**src/rtl/ddr4_rx_lane_align.sv**
```systemverilog
// Read-side training for one DDR4 DQ lane in 4:1 receive mode: finds word alignment
// with bit slips, sweeps the delay line across the data eye and parks it at the centre.
module ddr4_rx_lane_align #(
  parameter logic [3:0] PATTERN = 4'b0011,
  parameter int         WINDOW  = 16,
  parameter int         SETTLE  = 8,
  parameter int         TAP_MAX = 127,
  parameter int         MIN_EYE = 4
) (
  input  logic       FAB_CLK,
  input  logic       ARST,
  input  logic       TRAIN_START,
  input  logic [3:0] RX_DATA,
  input  logic       DELAY_LINE_OUT_OF_RANGE,
  output logic       RX_BIT_SLIP,
  output logic       DELAY_LINE_LOAD,
  output logic       DELAY_LINE_MOVE,
  output logic       DELAY_LINE_DIRECTION,
  output logic       TRAIN_BUSY,
  output logic       TRAIN_DONE,
  output logic       TRAIN_FAIL,
  output logic [7:0] CENTER_TAP,
  output logic [7:0] EYE_WIDTH,
  output logic [1:0] SLIP_COUNT
);

  localparam int         TMR_W     = $clog2((WINDOW > SETTLE) ? WINDOW : SETTLE);
  localparam logic [7:0] TAP_MAX_W = 8'(TAP_MAX);
  localparam logic [8:0] MIN_EYE_W = 9'(MIN_EYE);

  typedef enum logic [3:0] {
    S_IDLE, S_LOAD, S_SETTLE, S_CHECK_ALIGN, S_SLIP, S_STEP_ALIGN,
    S_STEP_SWEEP, S_CHECK_SWEEP, S_EVAL, S_CENTER, S_DONE, S_FAIL
  } state_t;

  // where the settle period hands off once it expires
  typedef enum logic [1:0] {P_ALIGN, P_SWEEP, P_STEP, P_FINISH} pend_t;

  state_t st_q, st_d;
  pend_t  pend_q, pend_d;
  logic [TMR_W-1:0] tmr_q, tmr_d;
  logic [7:0] tap_q, tap_d, first_q, first_d, last_q, last_d;
  logic [7:0] center_q, center_d, width_q, width_d;
  logic [7:0] ctap_q, ctap_d, ewid_q, ewid_d;
  logic [1:0] tries_q, tries_d, slips_q, slips_d;
  logic       up_q, up_d, phase_q, phase_d, dir_q, dir_d;
  logic       busy_q, busy_d, done_q, done_d, fail_q, fail_d;
  logic [7:0] span;

  always_ff @(posedge FAB_CLK or posedge ARST) begin
    if (ARST) begin
      st_q <= S_IDLE;      pend_q <= P_ALIGN;   tmr_q <= '0;
      tap_q <= '0;         first_q <= '0;       last_q <= '0;
      center_q <= '0;      width_q <= '0;       ctap_q <= '0;
      ewid_q <= '0;        tries_q <= '0;       slips_q <= '0;
      up_q <= 1'b0;        phase_q <= 1'b0;     dir_q <= 1'b0;
      busy_q <= 1'b0;      done_q <= 1'b0;      fail_q <= 1'b0;
    end else begin
      st_q <= st_d;        pend_q <= pend_d;    tmr_q <= tmr_d;
      tap_q <= tap_d;      first_q <= first_d;  last_q <= last_d;
      center_q <= center_d; width_q <= width_d; ctap_q <= ctap_d;
      ewid_q <= ewid_d;    tries_q <= tries_d;  slips_q <= slips_d;
      up_q <= up_d;        phase_q <= phase_d;  dir_q <= dir_d;
      busy_q <= busy_d;    done_q <= done_d;    fail_q <= fail_d;
    end
  end

  always_comb begin
    st_d = st_q;         pend_d = pend_q;     tmr_d = tmr_q;
    tap_d = tap_q;       first_d = first_q;   last_d = last_q;
    center_d = center_q; width_d = width_q;   ctap_d = ctap_q;
    ewid_d = ewid_q;     tries_d = tries_q;   slips_d = slips_q;
    up_d = up_q;         phase_d = phase_q;   dir_d = dir_q;
    busy_d = busy_q;     done_d = done_q;     fail_d = fail_q;
    RX_BIT_SLIP = 1'b0;
    DELAY_LINE_LOAD = 1'b0;
    DELAY_LINE_MOVE = 1'b0;
    span = last_q - first_q;

    case (st_q)
      S_IDLE, S_DONE, S_FAIL: begin
        if (TRAIN_START) begin
          st_d = S_LOAD;   busy_d = 1'b1; done_d = 1'b0; fail_d = 1'b0;
          ctap_d = '0;     ewid_d = '0;   slips_d = '0;
        end
      end
      S_LOAD: begin
        DELAY_LINE_LOAD = 1'b1;
        tap_d = '0;  tries_d = '0;  up_d = 1'b0;
        pend_d = P_ALIGN;
        tmr_d = TMR_W'(SETTLE - 1);
        st_d = S_SETTLE;
      end
      S_SETTLE: begin
        // a limit flag after an increment means the line stayed put
        if (up_q && DELAY_LINE_OUT_OF_RANGE) begin
          tap_d = tap_q - 8'd1;
          up_d = 1'b0;
          st_d = (pend_q == P_SWEEP) ? S_EVAL : S_FAIL;
        end else if (tmr_q == '0) begin
          up_d = 1'b0;
          tmr_d = TMR_W'(WINDOW - 1);
          case (pend_q)
            P_ALIGN: st_d = S_CHECK_ALIGN;
            P_SWEEP: st_d = S_CHECK_SWEEP;
            P_STEP:  st_d = S_STEP_ALIGN;
            default: st_d = S_DONE;
          endcase
        end else begin
          tmr_d = tmr_q - TMR_W'(1);
        end
      end
      S_CHECK_ALIGN: begin
        if (RX_DATA != PATTERN) begin
          // the fourth slip brings the rotation back to where this tap started
          pend_d = (tries_q == 2'd3) ? P_STEP : P_ALIGN;
          tries_d = tries_q + 2'd1;
          st_d = S_SLIP;
        end else if (tmr_q == '0) begin
          first_d = tap_q;
          last_d = tap_q;
          st_d = S_STEP_SWEEP;
        end else begin
          tmr_d = tmr_q - TMR_W'(1);
        end
      end
      S_SLIP: begin
        RX_BIT_SLIP = 1'b1;
        slips_d = slips_q + 2'd1;
        tmr_d = TMR_W'(SETTLE - 1);
        st_d = S_SETTLE;
      end
      S_STEP_ALIGN, S_STEP_SWEEP: begin
        if (tap_q == TAP_MAX_W) begin
          st_d = (st_q == S_STEP_ALIGN) ? S_FAIL : S_EVAL;
        end else begin
          DELAY_LINE_MOVE = 1'b1;
          dir_d = 1'b1;
          tap_d = tap_q + 8'd1;
          up_d = 1'b1;
          pend_d = (st_q == S_STEP_ALIGN) ? P_ALIGN : P_SWEEP;
          tmr_d = TMR_W'(SETTLE - 1);
          st_d = S_SETTLE;
        end
      end
      S_CHECK_SWEEP: begin
        if (RX_DATA != PATTERN) begin
          st_d = S_EVAL;
        end else if (tmr_q == '0) begin
          last_d = tap_q;
          st_d = S_STEP_SWEEP;
        end else begin
          tmr_d = tmr_q - TMR_W'(1);
        end
      end
      S_EVAL: begin
        if (({1'b0, span} + 9'd1) < MIN_EYE_W) begin
          st_d = S_FAIL;
        end else begin
          width_d = span + 8'd1;
          center_d = first_q + (span >> 1);
          phase_d = 1'b0;
          st_d = S_CENTER;
        end
      end
      S_CENTER: begin
        if (tap_q > center_q) begin
          if (!phase_q) begin
            DELAY_LINE_MOVE = 1'b1;
            dir_d = 1'b0;
            tap_d = tap_q - 8'd1;
          end
          phase_d = ~phase_q;
        end else begin
          pend_d = P_FINISH;
          tmr_d = TMR_W'(SETTLE - 1);
          st_d = S_SETTLE;
        end
      end
      default: st_d = S_IDLE;
    endcase

    if (st_d == S_DONE && st_q != S_DONE) begin
      done_d = 1'b1; busy_d = 1'b0; ctap_d = tap_d; ewid_d = width_q;
    end
    if (st_d == S_FAIL && st_q != S_FAIL) begin
      fail_d = 1'b1; busy_d = 1'b0; ctap_d = tap_d; ewid_d = '0;
    end
  end

  assign DELAY_LINE_DIRECTION = dir_d;
  assign TRAIN_BUSY = busy_q;
  assign TRAIN_DONE = done_q;
  assign TRAIN_FAIL = fail_q;
  assign CENTER_TAP = ctap_q;
  assign EYE_WIDTH  = ewid_q;
  assign SLIP_COUNT = slips_q;

endmodule
```
**config.mk**
```make
export PLATFORM = asap7
export DESIGN_NAME = ddr4_rx_lane_align
export DESIGN_NICKNAME = d
export VERILOG_FILES = /design/src/rtl/ddr4_rx_lane_align.sv
export SDC_FILE = /design/constraint.sdc
export NUM_CORES = 1
export LEC_CHECK = 0
export BUFFER_PORTS_ARGS = -buffer_cell BUFx2_ASAP7_75t_R
export CORE_UTILIZATION = 50
export CORNER = TC
export DETAILED_ROUTE_END_ITERATION = 6
export GPL_ROUTABILITY_DRIVEN = 0
export PLACE_DENSITY = 0.75
export SYNTH_ARGS = -nofsm -noshare
export SYNTH_HDL_FRONTEND = slang
export SYNTH_SLANG_ARGS = --single-unit
```
**constraint.sdc**
```tcl
# times in ps, capacitances in fF
create_clock -name FAB_CLK -period 460 [get_ports FAB_CLK]
set_clock_uncertainty 5 [all_clocks]
set_input_delay 138 -clock FAB_CLK [delete_from_list [all_inputs] [get_ports FAB_CLK]]
set_output_delay 138 -clock FAB_CLK [all_outputs]
set_load 2 [all_outputs]
```
**asap7_excerpts/config.mk**
```make
# Excerpt of asap7/config.mk
# The design's config.mk overrides what is set with ?=.
export DONT_USE_CELLS          = *x1p*_ASAP7* *xp*_ASAP7*
export DONT_USE_CELLS          += SDF* ICG*
export PLACE_DENSITY ?= 0.60
export MIN_ROUTING_LAYER       ?= M2
export MIN_CLK_ROUTING_LAYER   ?= M4
export MAX_ROUTING_LAYER       ?= M7
```
**asap7_excerpts/tech.lef**
```lef
# Excerpt of asap7/lef/asap7_tech_1x_201209.lef
LAYER M1
  TYPE ROUTING ;
  DIRECTION VERTICAL ;
  PITCH 0.036 ;
  WIDTH 0.018 ;
END M1
LAYER M2
  TYPE ROUTING ;
  DIRECTION HORIZONTAL ;
  WIDTH 0.018 ;
  PITCH 0.045 0.036 ;
END M2
LAYER M3
  TYPE ROUTING ;
  DIRECTION VERTICAL ;
  PITCH 0.036 ;
  WIDTH 0.018 ;
END M3
LAYER M4
  TYPE ROUTING ;
  DIRECTION HORIZONTAL ;
  PITCH 0.048 ;
  WIDTH 0.024 ;
END M4
LAYER M5
  TYPE ROUTING ;
  DIRECTION VERTICAL ;
  PITCH 0.048 ;
  WIDTH 0.024 ;
END M5
LAYER M6
  TYPE ROUTING ;
  DIRECTION HORIZONTAL ;
  PITCH 0.064 ;
  WIDTH 0.032 ;
END M6
LAYER M7
  TYPE ROUTING ;
  DIRECTION VERTICAL ;
  PITCH 0.064 ;
  WIDTH 0.032 ;
  TYPE ROUTING ;
  DIRECTION VERTICAL ;
END M7
# Excerpt of asap7/lef/asap7sc7p5t_28_R_1x_220121a.lef
SITE asap7sc7p5t
  CLASS CORE ;
  SIZE 0.054 BY 0.270 ;
END asap7sc7p5t
```
**asap7_excerpts/setRC.tcl**
```tcl
# Excerpt of asap7/setRC.tcl
# kohm/um and fF/um, for estimates until the routed wires are extracted.
set_layer_rc -layer M2 -resistance 4.62311E-02 -capacitance 1.84542E-01
set_layer_rc -layer M3 -resistance 3.63251E-02 -capacitance 1.53955E-01
set_layer_rc -layer M4 -resistance 2.03083E-02 -capacitance 1.89434E-01
set_layer_rc -layer M5 -resistance 1.93005E-02 -capacitance 1.71593E-01
set_layer_rc -layer M6 -resistance 1.18619E-02 -capacitance 1.76146E-01
set_layer_rc -layer M7 -resistance 1.25311E-02 -capacitance 1.47030E-01
set_wire_rc -signal -resistance 3.23151E-02 -capacitance 1.73323E-01
set_wire_rc -clock -resistance 5.13971E-02 -capacitance 1.44549E-01
```
**asap7_excerpts/cells.lib**
```liberty
/* Parts of the Liberty data used for synthesis and timing (excerpt, values as in the source).
   Cells: for some kinds of gate, the type with the most instances after synthesis of the first run.
   Some cells of the worst setup path after layout of the first run are included. Some of that
   path's arcs have their delay table, in full. All files have the units and conditions of the
   first. Everything else is left out. */
/* asap7/lib/NLDM/asap7sc7p5t_INVBUF_RVT_TT_nldm_220122.lib.gz */
library (asap7sc7p5t_INVBUF_RVT_TT_nldm_211120) {
  delay_model : table_lookup;
  capacitive_load_unit (1,ff);
  leakage_power_unit : "1pW";
  time_unit : "1ps";
  voltage_unit : "1V";
  nom_temperature : 25;
  nom_voltage : 0.7;
  operating_conditions (PVT_0P7V_25C) {
    process : 1;
    temperature : 25;
    voltage : 0.7;
  }
  lu_table_template (delay_template_7x7_x1) {
    variable_1 : input_net_transition;
    variable_2 : total_output_net_capacitance;
  }
  cell (INVx1_ASAP7_75t_R) {
    area : 0.04374;
    leakage_power () {
      value : 51.1588;
    }
    pin (Y) {
      direction : output;
      function : "!A";
    }
    pin (A) {
      direction : input;
      capacitance : 0.619928;
    }
  }
  cell (INVx2_ASAP7_75t_R) {
    area : 0.05832;
    pin (Y) {
      direction : output;
      function : "!A";
      timing () {
        related_pin : "A";
        timing_sense : negative_unate;
        timing_type : combinational;
        cell_rise (delay_template_7x7_x1) {
          index_1 ("5, 10, 20, 40, 80, 160, 320");
          index_2 ("1.44, 2.88, 5.76, 11.52, 23.04, 46.08, 92.16");
          values ( \
            "6.49347, 9.41474, 15.2047, 26.5584, 49.3146, 94.8683, 185.85", \
            "8.27935, 11.1874, 16.9408, 28.3718, 51.0889, 96.5722, 187.521", \
            "11.0707, 14.8192, 20.7805, 32.1129, 54.7735, 100.292, 191.147", \
            "14.8689, 20.0835, 27.8112, 39.6002, 62.1793, 107.58, 198.812", \
            "20.0249, 27.2426, 38.1003, 53.869, 77.4781, 122.866, 213.88", \
            "27.0267, 36.9854, 52.263, 74.0819, 105.708, 153.744, 243.782", \
            "36.7686, 50.5268, 71.2707, 101.886, 145.512, 209.626, 305.512" \
          );
        }
      }
    }
    pin (A) {
      direction : input;
      capacitance : 1.19281;
    }
  }
}
/* asap7/lib/NLDM/asap7sc7p5t_SEQ_RVT_TT_nldm_220123.lib */
library (asap7sc7p5t_SEQ_RVT_TT_nldm_220123) {
  cell (DFFASRHQNx1_ASAP7_75t_R) {
    area : 0.37908;
    leakage_power () {
      value : 288.555;
    }
    pin (QN) {
      direction : output;
      function : "IQN";
    }
    pin (CLK) {
      direction : input;
      capacitance : 0.462899;
    }
    pin (D) {
      direction : input;
      capacitance : 0.561679;
    }
    pin (RESETN) {
      direction : input;
      capacitance : 0.73979;
    }
    pin (SETN) {
      direction : input;
      capacitance : 1.07945;
    }
    ff (IQN,IQNN) {
      clear : "!SETN";
      clocked_on : "CLK";
      next_state : "!D";
      preset : "!RESETN";
    }
  }
}
/* asap7/lib/NLDM/asap7sc7p5t_SIMPLE_RVT_TT_nldm_211120.lib.gz */
library (asap7sc7p5t_SIMPLE_RVT_TT_nldm_211120) {
  lu_table_template (delay_template_7x7_x1) {
    variable_1 : input_net_transition;
    variable_2 : total_output_net_capacitance;
  }
  cell (AND3x1_ASAP7_75t_R) {
    area : 0.08748;
    pin (Y) {
      direction : output;
      function : "(A * B * C)";
      timing () {
        related_pin : "A";
        timing_sense : positive_unate;
        timing_type : combinational;
        cell_rise (delay_template_7x7_x1) {
          index_1 ("5, 10, 20, 40, 80, 160, 320");
          index_2 ("0.72, 1.44, 2.88, 5.76, 11.52, 23.04, 46.08");
          values ( \
            "21.9032, 25.6856, 32.1542, 43.9193, 66.7778, 112.209, 202.934", \
            "23.199, 27.0287, 33.423, 45.264, 68.1175, 113.545, 204.27", \
            "26.0651, 29.7847, 36.242, 48.0587, 70.9473, 116.391, 207.117", \
            "30.938, 34.7693, 41.3084, 53.1461, 75.9972, 121.454, 212.187", \
            "37.527, 41.366, 47.9587, 60.032, 83.1851, 128.678, 219.423", \
            "46.8281, 50.8046, 57.4809, 69.4922, 92.6312, 138.593, 229.408", \
            "59.5596, 63.9331, 70.9588, 83.0421, 106.127, 151.84, 243.007" \
          );
        }
      }
    }
    pin (A) {
      direction : input;
      capacitance : 0.589755;
    }
    pin (B) {
      direction : input;
      capacitance : 0.553015;
    }
    pin (C) {
      direction : input;
      capacitance : 0.55229;
    }
  }
  cell (NAND2x1_ASAP7_75t_R) {
    area : 0.08748;
    leakage_power () {
      value : 91.2355;
    }
    pin (Y) {
      direction : output;
      function : "(!A) + (!B)";
    }
    pin (A) {
      direction : input;
      capacitance : 0.990183;
    }
    pin (B) {
      direction : input;
      capacitance : 0.990331;
    }
  }
}
```
Word-level counts from Yosys, hierarchy flattened --
Cells that the tools add are included.
Word-level totals: bits in registers 76, bits of input ports 8, output and inout bits 25, logic and storage cells 162
Operators by class: $add $sub $neg 9, order comparisons 2, eq/ne operators 30, multiplexer cells 66, bitwise operators 3, reductions and logical operators 34
Operators with widths (count):
- $mux 8 | 10
- $mux 4 | 14
- $pmux 4 s8 | 1
- $pmux 8 s4 | 1
- $eq 4x4->1 const B | 6
- $mux 1 | 22
- $pmux 4 s5 | 1
- $mux 2 | 9
- $ne 2x2->1 const B | 9
- $add 8x1->8 const B | 2
- $eq 4x3->1 const B | 4
- $reduce_bool 2->1 | 7
- $pmux 4 s3 | 1
- $reduce_and 2->1 | 6
- $reduce_and 3->1 | 4
- $add 8x1->9 const B | 1
- $lt 9x3->1 const B | 1
- $reduce_bool 3->1 | 3
- $add 8x7->8 | 1
- $eq 4x2->1 const B | 2
- $eq 8x7->1 const B | 1
- $gt 8x8->1 | 1
- $logic_not 4->1 | 2
- $ne 4x4->1 const B | 2
- other kinds (22) | 33

Logic depth before layout (Yosys ltp) --
Gate-level depths: netlist of the first run.
word-level depth 9, gate-level depth with buffers 14, depth with buffers taken out 14

Least setup slack after synthesis of the first run --
Ideal clock, no wire load.
kind register to register, start register first_q[0], end register center_q[7], setup time 18.8 ps, data arrival time 500.0 ps, data required time 436.2 ps, path slack -63.9 ps, cell stages (with the launch flop) 14, buffers on the path 0, clock period less this slack 523.9 ps, cell sequence DFFASRHQNx1 -> INVx1 -> AND2x2 -> FAx1 -> NAND2x1 -> FAx1 -> MAJx2 -> MAJx2 -> MAJx2 -> MAJx2 -> INVx1 -> FAx1 -> XNOR2x2 -> OA21x2
Between the ends: longest elaborated chain between the ends 5, elaborated cells on any way between the ends 6, those cells by class add/sub (3); order compare (1); bitwise (1); reduce/logical (1)
RTL lines:
- start: declaration | line 42 | logic [7:0] tap_q, tap_d, first_q, first_d, last_q, last_d;
- start signal: assignment | line 60 | tap_q <= tap_d; first_q <= first_d; last_q <= last_d;
- $sub 8x8->8 | line 78 | span = last_q - first_q;
- $add 8x1->9 | line 157 | if (({1'b0, span} + 9'd1) < MIN_EYE_W) begin
- $lt 9x3->1 | line 157
- $not 1->1 (no line)
- $reduce_and 2->1 (no line)
- end signal: assignment | line 61 | center_q <= center_d; width_q <= width_d; ctap_q <= ctap_d;
- end: declaration | line 43 | logic [7:0] center_q, center_d, width_q, width_d;
Several ways; a longest one is shown, not always the timed one. A chain may end at the register's enable or synchronous reset.

Final worst setup path of the first run --
start register tap_q[6], end output port DELAY_LINE_DIRECTION
Between the ends: longest elaborated chain between the ends 3, elaborated cells on any way between the ends 5, those cells by class order compare (1); eq/ne (1); mux (3)
RTL lines:
- start: declaration | line 42
- start signal: assignment | line 60
- $gt 8x8->1 or $eq 8x7->1 (tied branches) | line 167, 134
- $mux 1, on equally long branches | line 167, 134
- $pmux 1 s2 * | line 80 | case (st_q)
- end: declaration | line 18 | output logic DELAY_LINE_DIRECTION,
Every way passes the cells marked *; elsewhere a longest branch is shown, timed or not.

Cells and area after synthesis of the first run, for the excerpt's cell types --
Instances and area:
- DFFASRHQNx1 | count 76, area 28.810 um2
- INVx1 | count 70, area 3.062 um2
- NAND2x1 | count 62, area 5.424 um2
- AND3x1 | count 24, area 2.100 um2
- INVx2 | count 2, area 0.117 um2
- types not in the excerpt (37) | count 324, area 35.940 um2
- total | count 558, area 75.452 um2

Worst setup path after layout of the first run, arc by arc --
Loads are pin plus wire capacitance. Wire resistance can move a delay away from a plain table lookup.
Start of the path: kind register to output, clock arrival at the launching flip-flop 64.8 ps
Arc by arc:
- DFFASRHQNx1 | arc CLK->QN, edge in and out rise->fall, wire delay to the input 0.0 ps, input transition 24.6 ps, load capacitance 3.13 fF, arc delay 74.5 ps, output arrival 139.3 ps
- BUFx6f | arc A->Y, edge in and out fall->fall, wire delay to the input 0.6 ps, input transition 40.7 ps, load capacitance 2.10 fF, arc delay 26.7 ps, output arrival 166.6 ps
- AOI22x1 | arc B2->Y, edge in and out fall->rise, wire delay to the input 0.2 ps, input transition 8.3 ps, load capacitance 1.05 fF, arc delay 14.2 ps, output arrival 181.1 ps
- AND5x2 | arc C->Y, edge in and out rise->rise, wire delay to the input 0.1 ps, input transition 20.8 ps, load capacitance 2.63 fF, arc delay 44.1 ps, output arrival 225.3 ps
- AND3x1 | arc A->Y, edge in and out rise->rise, wire delay to the input 0.3 ps, input transition 21.7 ps, load capacitance 1.51 fF, arc delay 30.5 ps, output arrival 256.0 ps
- OA21x2 | arc A2->Y, edge in and out rise->rise, wire delay to the input 0.2 ps, input transition 19.7 ps, load capacitance 2.80 fF, arc delay 28.4 ps, output arrival 284.6 ps
- NAND2x2 | arc A->Y, edge in and out rise->fall, wire delay to the input 0.2 ps, input transition 18.2 ps, load capacitance 3.20 fF, arc delay 13.0 ps, output arrival 297.9 ps
- INVx2 | arc A->Y, edge in and out fall->rise, wire delay to the input 0.4 ps, input transition 23.0 ps, load capacitance 1.82 fF, arc delay 12.6 ps, output arrival 310.8 ps
- OAI21x1 | arc A2->Y, edge in and out rise->fall, wire delay to the input 0.2 ps, input transition 14.2 ps, load capacitance 1.90 fF, arc delay 13.5 ps, output arrival 324.4 ps
- BUFx3 | arc A->Y, edge in and out fall->fall, wire delay to the input 0.3 ps, input transition 23.1 ps, load capacitance 2.19 fF, arc delay 24.1 ps, output arrival 348.8 ps
At the end point: data arrival time 349.0 ps, data required time 317.0 ps, path slack -32.0 ps

==> results.md, run 1 <==
Cells and area:
- The share of layout cells above drive strength 1 is 0.373.
- The final net count is 723.
- The number of antenna diodes in the final layout is 0.
- The final standard cell count with taps included and fillers excluded is 805.
- The storage element area is 28.8 um2.
- The area taken by multi-input logic gates is 41.2 um2.
- The signed area change from the synthesized netlist to the final layout is 18.4%.
- The library cells used most frequently in the layout, excluding fill and tap cells, are DFFASRHQNx1_ASAP7_75t_R (76), TIEHIx1_ASAP7_75t_R (76), INVx1_ASAP7_75t_R (64), NAND2x1_ASAP7_75t_R (61), BUFx3_ASAP7_75t_R (59).
- After filler insertion, the fill cell instance count of the layout stands at 795.

Power:
- The power density over the cells is 12000 nW/um2.
- Of the total power, the share spent switching nets is 0.424.
- Internal power comes to 0.615 mW.
- The total net switching power is 0.453 mW.
- The share of total power dissipated in the clock network is 0.128.
- The portion of total power attributed to combinational logic is 0.587.
- The reported leakage power is 77.1 nW.
- IR analysis of the VDD net gives a maximum drop of 0.00302 V.
- The sequential share of power is 0.286.
- Summing internal, switching and leakage power gives 1.07 mW.

Timing:
- The shortest period the worst path allows is 492 ps.
- Static timing analysis puts the maximum clock frequency at 2030 MHz.
- The share of the cycle needed by the critical path after routing is 1.07.
- The number of hold violations in the final report was 0.
- The worst pin sits at a relative slew slack of 0.515.
- On the final layout, the worst hold slack is 50.1 ps.
- The measured slew at the worst slew-check pin is 155 ps.
- The post-route worst setup slack is -32.0 ps.
- Setup violations remaining at the end of the flow were counted as 2.
- Setup repair after global routing could not meet its margin everywhere.
- The final count of pins violating max slew is 0.

Floorplan:
- For this configuration, the core starts out at a cell density of 0.507.
- The die extent in x is 14.3 um.
- The number of placement rows is 45.
- The die outline area is 204 um2.
- The core region is 149 um2.
- The vertical die dimension is 14.3 um.
- The boundary pin count is 33.

Worst setup path:
- The critical path arrival is 349 ps.
- The kind of start point of the critical path is a register.
- The critical path launch point is tap_q[6].
- The worst setup path is captured at a primary output.
- The largest fanout on the critical path is 3.
- The data required time at the worst endpoint is 317 ps.
- The startpoint identified for the worst register-to-register timing path is first_q[0].
- The type of the worst setup path is register to primary output.

Synth:
- The top cell type by total area after synthesis is DFFASRHQNx1_ASAP7_75t_R.
- For this run, the number of Yosys warnings is 1.
- After synthesis the netlist holds a flip-flop and latch count of 76.
- The post-synthesis sequential area ratio is 0.382.
- The post-synth design cell area is 75.5 um2.
- The share of synthesized area in the top cell type comes to 0.382.
- The number of unique standard cell types used by synthesis is 42.
- Yosys attributes the largest share of cell area to DFFASRHQNx1_ASAP7_75t_R (38%), OA21x2_ASAP7_75t_R (7.7%), NAND2x1_ASAP7_75t_R (7.2%).
- The mean area per synthesized cell is 0.135 um2.
- The cell count after synthesis came out at 558.

Drt:
- Dividing the detail-routed wire length by the instance count gives 1.83 um.
- After detailed routing, the total wire length is 1470 um.
- The sum of M3 wire segment lengths after detailed routing is 756 um.
- The number of search-and-repair iterations in the first detailed-routing pass is 3.
- Across all layers, the routed design uses 5494 vias.
- The detailed router finished its first iteration with 102 violations.
- Using the TritonRoute via totals, the vias-per-cell ratio works out to 6.82.
- Once detail routing completed, the nets flagged for antenna violations numbered 0.
- The DRC violation count after routing is 0.
- Detailed routing placed a total of 150 um of wire on M4.
- The detailed router put a total of 535 um of wire on M2.

GRT:
- The maximum number of pins on one net before global-route repair is 33.
- In the global route stage, overall resource usage came out at 0.0907.
- The first global-routing pass estimated 2430 um of wire.
- The via count of the first global-routing pass was 5060.
- The overflow left after global routing is 0.

Clock tree:
- The number of clock sinks is 76.
- TritonCTS built the clock tree.
- The clock insertion delay at the later pin of the skew report is 65 ps.
- After clock tree synthesis, the clock-pin slew on the worst setup and hold paths is 25 ps.
- The total clock buffers created by CTS is 9.
- The largest buffer count on any clock path is 2.
- The number of levels the H-tree was split into is 3.
- The number of buffers added to fix hold violations after cts is 0.
- The cell sitting at the root of the clock tree is a BUFx4_ASAP7_75t_R.

Placed design:
- Counting tap cells, the placed design contains a total of 772 instances.
- The estimated wirelength of the detail-placed design is 1140 um.
- Input and output buffers added on the ports amount to 32.

Worst hold path:
- In this run the worst hold path is classified as register to register.
- The startpoint of the lowest-slack hold path is width_q[4].

Run:
- Across the run, the number of max-cap violations was 0.

Outcome:
- The run finished, with violations left.
- The final reports fail on setup timing.
synthesized netlist by cell type:
cell,number
OA22x2_ASAP7_75t_R,1
AND2x2_ASAP7_75t_R,29
OAI21x1_ASAP7_75t_R,16
OAI22x1_ASAP7_75t_R,8
NOR2x1_ASAP7_75t_R,27
OR2x2_ASAP7_75t_R,6
OA21x2_ASAP7_75t_R,57
OR4x1_ASAP7_75t_R,7
AND2x4_ASAP7_75t_R,1
AND5x1_ASAP7_75t_R,5
BUFx6f_ASAP7_75t_R,5
NAND2x2_ASAP7_75t_R,1
OR3x2_ASAP7_75t_R,1
AO22x1_ASAP7_75t_R,5
XNOR2x2_ASAP7_75t_R,21
INVx1_ASAP7_75t_R,70
FAx1_ASAP7_75t_R,5
AND3x1_ASAP7_75t_R,24
INVx2_ASAP7_75t_R,2
OR5x1_ASAP7_75t_R,1
OR3x1_ASAP7_75t_R,18
BUFx3_ASAP7_75t_R,3
NAND3x1_ASAP7_75t_R,1
BUFx4f_ASAP7_75t_R,3
TIEHIx1_ASAP7_75t_R,1
BUFx2_ASAP7_75t_R,18
NAND2x1_ASAP7_75t_R,62
AO211x2_ASAP7_75t_R,1
AND4x1_ASAP7_75t_R,3
MAJx2_ASAP7_75t_R,10
AOI211x1_ASAP7_75t_R,2
XOR2x2_ASAP7_75t_R,8
OA222x2_ASAP7_75t_R,1
AOI22x1_ASAP7_75t_R,8
AO221x1_ASAP7_75t_R,1
AO21x1_ASAP7_75t_R,27
AOI21x1_ASAP7_75t_R,7
AO32x1_ASAP7_75t_R,9
OA221x2_ASAP7_75t_R,2
DFFASRHQNx1_ASAP7_75t_R,76
AO21x2_ASAP7_75t_R,1
OA211x2_ASAP7_75t_R,4
repair_timing:
action                     in CTS  in global routing
setup endpoints to repair      12                 21
gates cloned                    0                  0
pin swaps                      11                 15
resized for setup              12                  0
hold endpoints to repair        0                  0
setup buffers                  14                  3
logic make-up (layout without fill, tap and decap cells):
group | after synthesis | count (layout) | share of synthesized area
other cells | 1 | 76 | 0.000580
compound gates | 150 | 150 | 0.225
xor+xnor | 29 | 29 | 0.0616
fa+ha+maj | 15 | 15 | 0.0309
flops | 76 | 76 | 0.382
simple gates | 186 | 186 | 0.223
buf+inv | 101 | 183 | 0.0773
sequential cells by signal, summed over array words and instances (netlist names), 2 cells and up:
register and flops:
CENTER_TAP 8, EYE_WIDTH 8, center_q 8, first_q 8, last_q 8, tap_q 8
width_q 8, st_q 4, tmr_q 4, SLIP_COUNT 2, pend_q 2, tries_q 2
worst paths after layout:
check	end	slack (ps)	cells past startpoint
hold / removal	EYE_WIDTH[4]	50	1
setup reg to reg	center_q[7]	8	14
min in group asynchronous	tap_q[1]	97	2
hold reg to reg	EYE_WIDTH[4]	50	1
max in group asynchronous	EYE_WIDTH[0]	253	3
setup / recovery	DELAY_LINE_DIRECTION	-32	9
metal layers:
| metal | part of all wire | track usage |
|---|---|---|
| M5 | 0.020 | 0.0227 |
| M2 | 0.36 | 0.206 |
| M4 | 0.10 | 0.0241 |
| M6 | 0 | 0 |
| M7 | 0 | 0 |
| M3 | 0.51 | 0.188 |
metrics by stage:
stage | util | instance area [um2] | setup TNS, ps | setup WS (ps)
finish | 0.600 | 89.3 | -54.7 | -32.0
detailed placement | 0.572 | 85.3 | -16.1 | -2.65
floorplan | - | 78.7 | -116 | -48.1
global placement | 0.572 | 85.3 | 0 | 2.29
global route | 0.600 | 89.3 | -103 | -45.3
CTS | 0.598 | 89.0 | -49.3 | -30.9
final cells by class:
cell class	count	area share
tap	90	0.0294
multi-input combinational	380	0.461
tie	76	0.0372
timing repair buffer	95	0.0921
sequential	76	0.323
inverter	72	0.0366
clock buffer	12	0.0168
clock inverter	4	0.00392
power groups by stage:
stage	registers [mW]	logic [mW]	clock network, mW
final	0.305	0.627	0.136
after floorplan	0.292	0.511	0
after global placement	0.313	0.577	0
after detailed placement	0.314	0.582	0
after global routing	0.309	0.654	0.144
after CTS	0.305	0.624	0.138
worst max-delay path: stages, from the launching register on:
cell and delay [ps]:
DFFASRHQNx1_ASAP7_75t_R 75, BUFx6f_ASAP7_75t_R 27, AOI22x1_ASAP7_75t_R 14, AND5x2_ASAP7_75t_R 44
AND3x1_ASAP7_75t_R 30, OA21x2_ASAP7_75t_R 28, NAND2x2_ASAP7_75t_R 13, INVx2_ASAP7_75t_R 13
OAI21x1_ASAP7_75t_R 13, BUFx3_ASAP7_75t_R 24
Note: power is estimated with default switching activity, not from simulation.
==> inputs of run 2 (changes only) <==
Settings changed: CORE_UTILIZATION 50 to 30, PLACE_DENSITY 0.75 to 0.52.
==> results.md, run 2 (same netlist as run 1, synthesis figures left out) <==
Outcome:
- The final reports fail on setup timing.
- The run finished, with violations left.

Worst setup path:
- The critical path arrival is 352 ps (+2 ps).
- The slowest library cell on the worst path is DFFASRHQNx1_ASAP7_75t_R.
- The worst setup path is captured at a primary output.
- By startpoint and endpoint, the worst setup path is classified as register to primary output.
- Walking the worst path, the cells encountered are BUFx6f -> AOI22x1 -> AND5x2 -> AND3x1 -> OA21x2 -> NAND2x2 -> BUFx3 -> NAND2x1 -> BUFx3.
- The number of cell instances on the worst register-to-register path is 14 (unchanged).
- The kind of cell with the highest combined delay along the critical path is simple AND/OR/NAND/NOR gates.
- The worst path buffer plus inverter count is 3 (unchanged).
- The worst-case register-to-register setup slack came to 3 ps (-5 ps).
- The cell with the most instances on the worst path is BUFx3_ASAP7_75t_R.
- The delay contributed by the slowest stage of the critical path was 72 ps (-2 ps).
- The depth of the critical timing path with buffers and inverters included came to 9 (unchanged).
- The kind of start point of the critical path is a register.
- The largest fanout on the critical path is 3 (unchanged).
- The data required time at the worst endpoint came to 317 ps (about the same).

Clock tree:
- The number of clock sinks was 76 (unchanged).
- The total clock buffers created by CTS is 9 (unchanged).
- The clock edge transition at the registers on the reported setup and hold paths is 29 ps (+5 ps).
- The number of buffers added to fix hold violations after cts is 0 (unchanged).
- The TritonCTS clock tree is built.
- Clock tree synthesis selected as its root buffer the cell BUFx4_ASAP7_75t_R.
- The largest buffer count on any clock path is 2 (unchanged).
- The clock insertion delay at the later pin of the skew report was 67 ps (about the same).
- The number of levels the H-tree was split into is 3 (unchanged).

Run:
- The max-capacitance violation count is 0 (unchanged).

Floorplan:
- The die extent in x is 17.9 um (+25%).
- The initial core utilization is 0.305 (-0.202).
- The die outline area came to 319 um2 (+56%).
- The number of placement rows came to 58 (+29%).
- The floorplan core area is 248 um2 (+66%).
- The boundary pin count is 33 (unchanged).
- The vertical die dimension was 17.9 um (+25%).

Timing:
- The worst max-slew margin expressed relative to the limit came to 0.671 (+0.156).
- Setup repair after global routing could not meet its margin everywhere.
- The measured slew at the worst slew-check pin is 105 ps (-50.1 ps).
- The share of the cycle needed by the critical path after routing is 1.08 (+0.00540).
- The shortest period the worst path allows is 495 ps (+2.48 ps).
- The number of hold violations in the final report is 0 (unchanged).
- The accumulated negative setup slack is -63.1 ps (-8.43 ps).
- The upper clock frequency limit came to 2020 MHz (-0.50%).
- The final count of pins violating max slew is 0 (unchanged).
- The post-route worst setup slack came to -34.5 ps (-2.48 ps).
- The final setup violation count is 2 (unchanged).

Cells and area:
- Leaving out fill and tap cells, the most frequent cells in the layout are DFFASRHQNx1_ASAP7_75t_R (76), TIEHIx1_ASAP7_75t_R (76), INVx1_ASAP7_75t_R (64), NAND2x1_ASAP7_75t_R (62), OA21x2_ASAP7_75t_R (57).
- The share of layout cells above drive strength 1 is 0.372 (-0.00176).
- The final cell utilization of the core is 0.364 (-0.236).
- The final net count is 721 (-0.28%).
- The area growth from synthesis to layout is 19.5%.
- The number of antenna cells inserted is 0 (unchanged).
- The count of fill cells added during filler insertion is 1203 (+51%).

Placed design:
- The estimated wirelength of the detail-placed design is 1240 um (+8.3%).
- The post-placement worst setup slack is 6.13 ps (+8.78 ps).
- The number of I/O port buffers came to 32 (unchanged).

Worst hold path:
- The number of cells traversed by the worst hold path was 1 (unchanged).
- In this run the worst hold path is classified as register to register.

Drt:
- The M4 layer wire length in the routed design is 116 um (-23%).
- The total wire length is 1630 um (+11%).
- The post-route antenna net violation count came to 0 (unchanged).
- The detailed-route via count is 5553 (+1.1%).
- The DRC violation count after routing is 0 (unchanged).
- The initial detailed-routing violation count is 88 (-14%).
- The sum of M3 wire segment lengths after detailed routing is 766 um (+1.3%).
- The via density per instance came to 6.70 (-1.9%).
- The detail-routed net length per standard cell was 1.97 um (+7.5%).
- The number of search-and-repair iterations in the first detailed-routing pass is 3 (unchanged).
- The routed length on M2 came to 719 um (+34%).

Power:
- The power density over the cells was 12000 nW/um2 (+0.69%).
- The highest ir drop seen on vdd was 0.00442 V (+46%).
- The reported leakage power is 76.6 nW (-0.55%).

GRT:
- The maximum number of pins on one net before global-route repair came to 56 (+70%).
- The via count of the first global-routing pass was 4973 (-1.7%).
- The overflow left after global routing is 0 (unchanged).
- The wire length of the first global-routing pass was 2570 um (+6.0%).
- The global-route usage over all layers is 0.0624 (-0.0284).
## run 2: worst register-to-register path, delay by kind of cell, from the launching register on
kind | cells | stage delay (ps)
buffers and inverters | 2 | 23
xor gates and xnor gates | 3 | 109
adders and majority gates | 7 | 195
DFF | 1 | 63
AOI/OAI and AO/OA | 1 | 20
and+or+nand+nor | 1 | 24
## run 2: where the power goes
part           internal [mW]  switching (mW)  leakage, nW
clock                 0.0500          0.0807         2.00
sequential             0.246          0.0601         12.1
combinational          0.317           0.331         62.5
## run 2: final cells by class
class                      count  area [um2]  area share
tie                           76        3.32      0.0369
clock buffer                  10        1.09      0.0121
inverter                      72        3.28      0.0364
tap                          116        3.38      0.0375
clock inverter                 6       0.787     0.00873
multi-input combinational    381        41.2       0.457
sequential                    76        28.8       0.320
timing repair buffer          92        8.24      0.0914
## run 2: metrics by stage
stage | hold slack, ps | power (mW) | cells | instance area [um2]
2_1_floorplan | 50.1 | 0.803 | 633 | 78.7
3_3_place_gp | 52.0 | 0.910 | 796 | 86.1
3_5_place_dp | 52.4 | 0.912 | 796 | 86.1
4_1_cts | 50.1 | 1.06 | 823 | 89.3
5_1_grt | 51.6 | 1.13 | 829 | 90.2
6_report | 47.6 | 1.09 | 829 | 90.2
## run 2: per-layer routing
| metal | share of wire | global-route usage | up-vias |
|---|---|---|---|
| M2 | 0.44 | 0.158 | 3176 |
| M6 | 0 | 0 | 0 |
| M1 | - | - | 2087 |
| M7 | 0 | 0 | - |
| M4 | 0.071 | 0.0179 | 28 |
| M3 | 0.47 | 0.118 | 262 |
| M5 | 0.017 | 0.0127 | 0 |
## run 2: worst paths after layout
kind                                   end       start
max                        DELAY_LINE_MOVE    tap_q[6]
max in group asynchronous        last_q[2]        ARST
min in group asynchronous       TRAIN_BUSY        ARST
max reg2reg                    center_q[7]  first_q[0]
min                           EYE_WIDTH[4]  width_q[4]
min reg2reg                   EYE_WIDTH[4]  width_q[4]
## run 2: what timing repair did
item	in CTS	in global routing
setup buffers	11	4
pin swaps	13	13
gates cloned	0	2
setup endpoints to repair	3	20
gates resized for setup	9	6
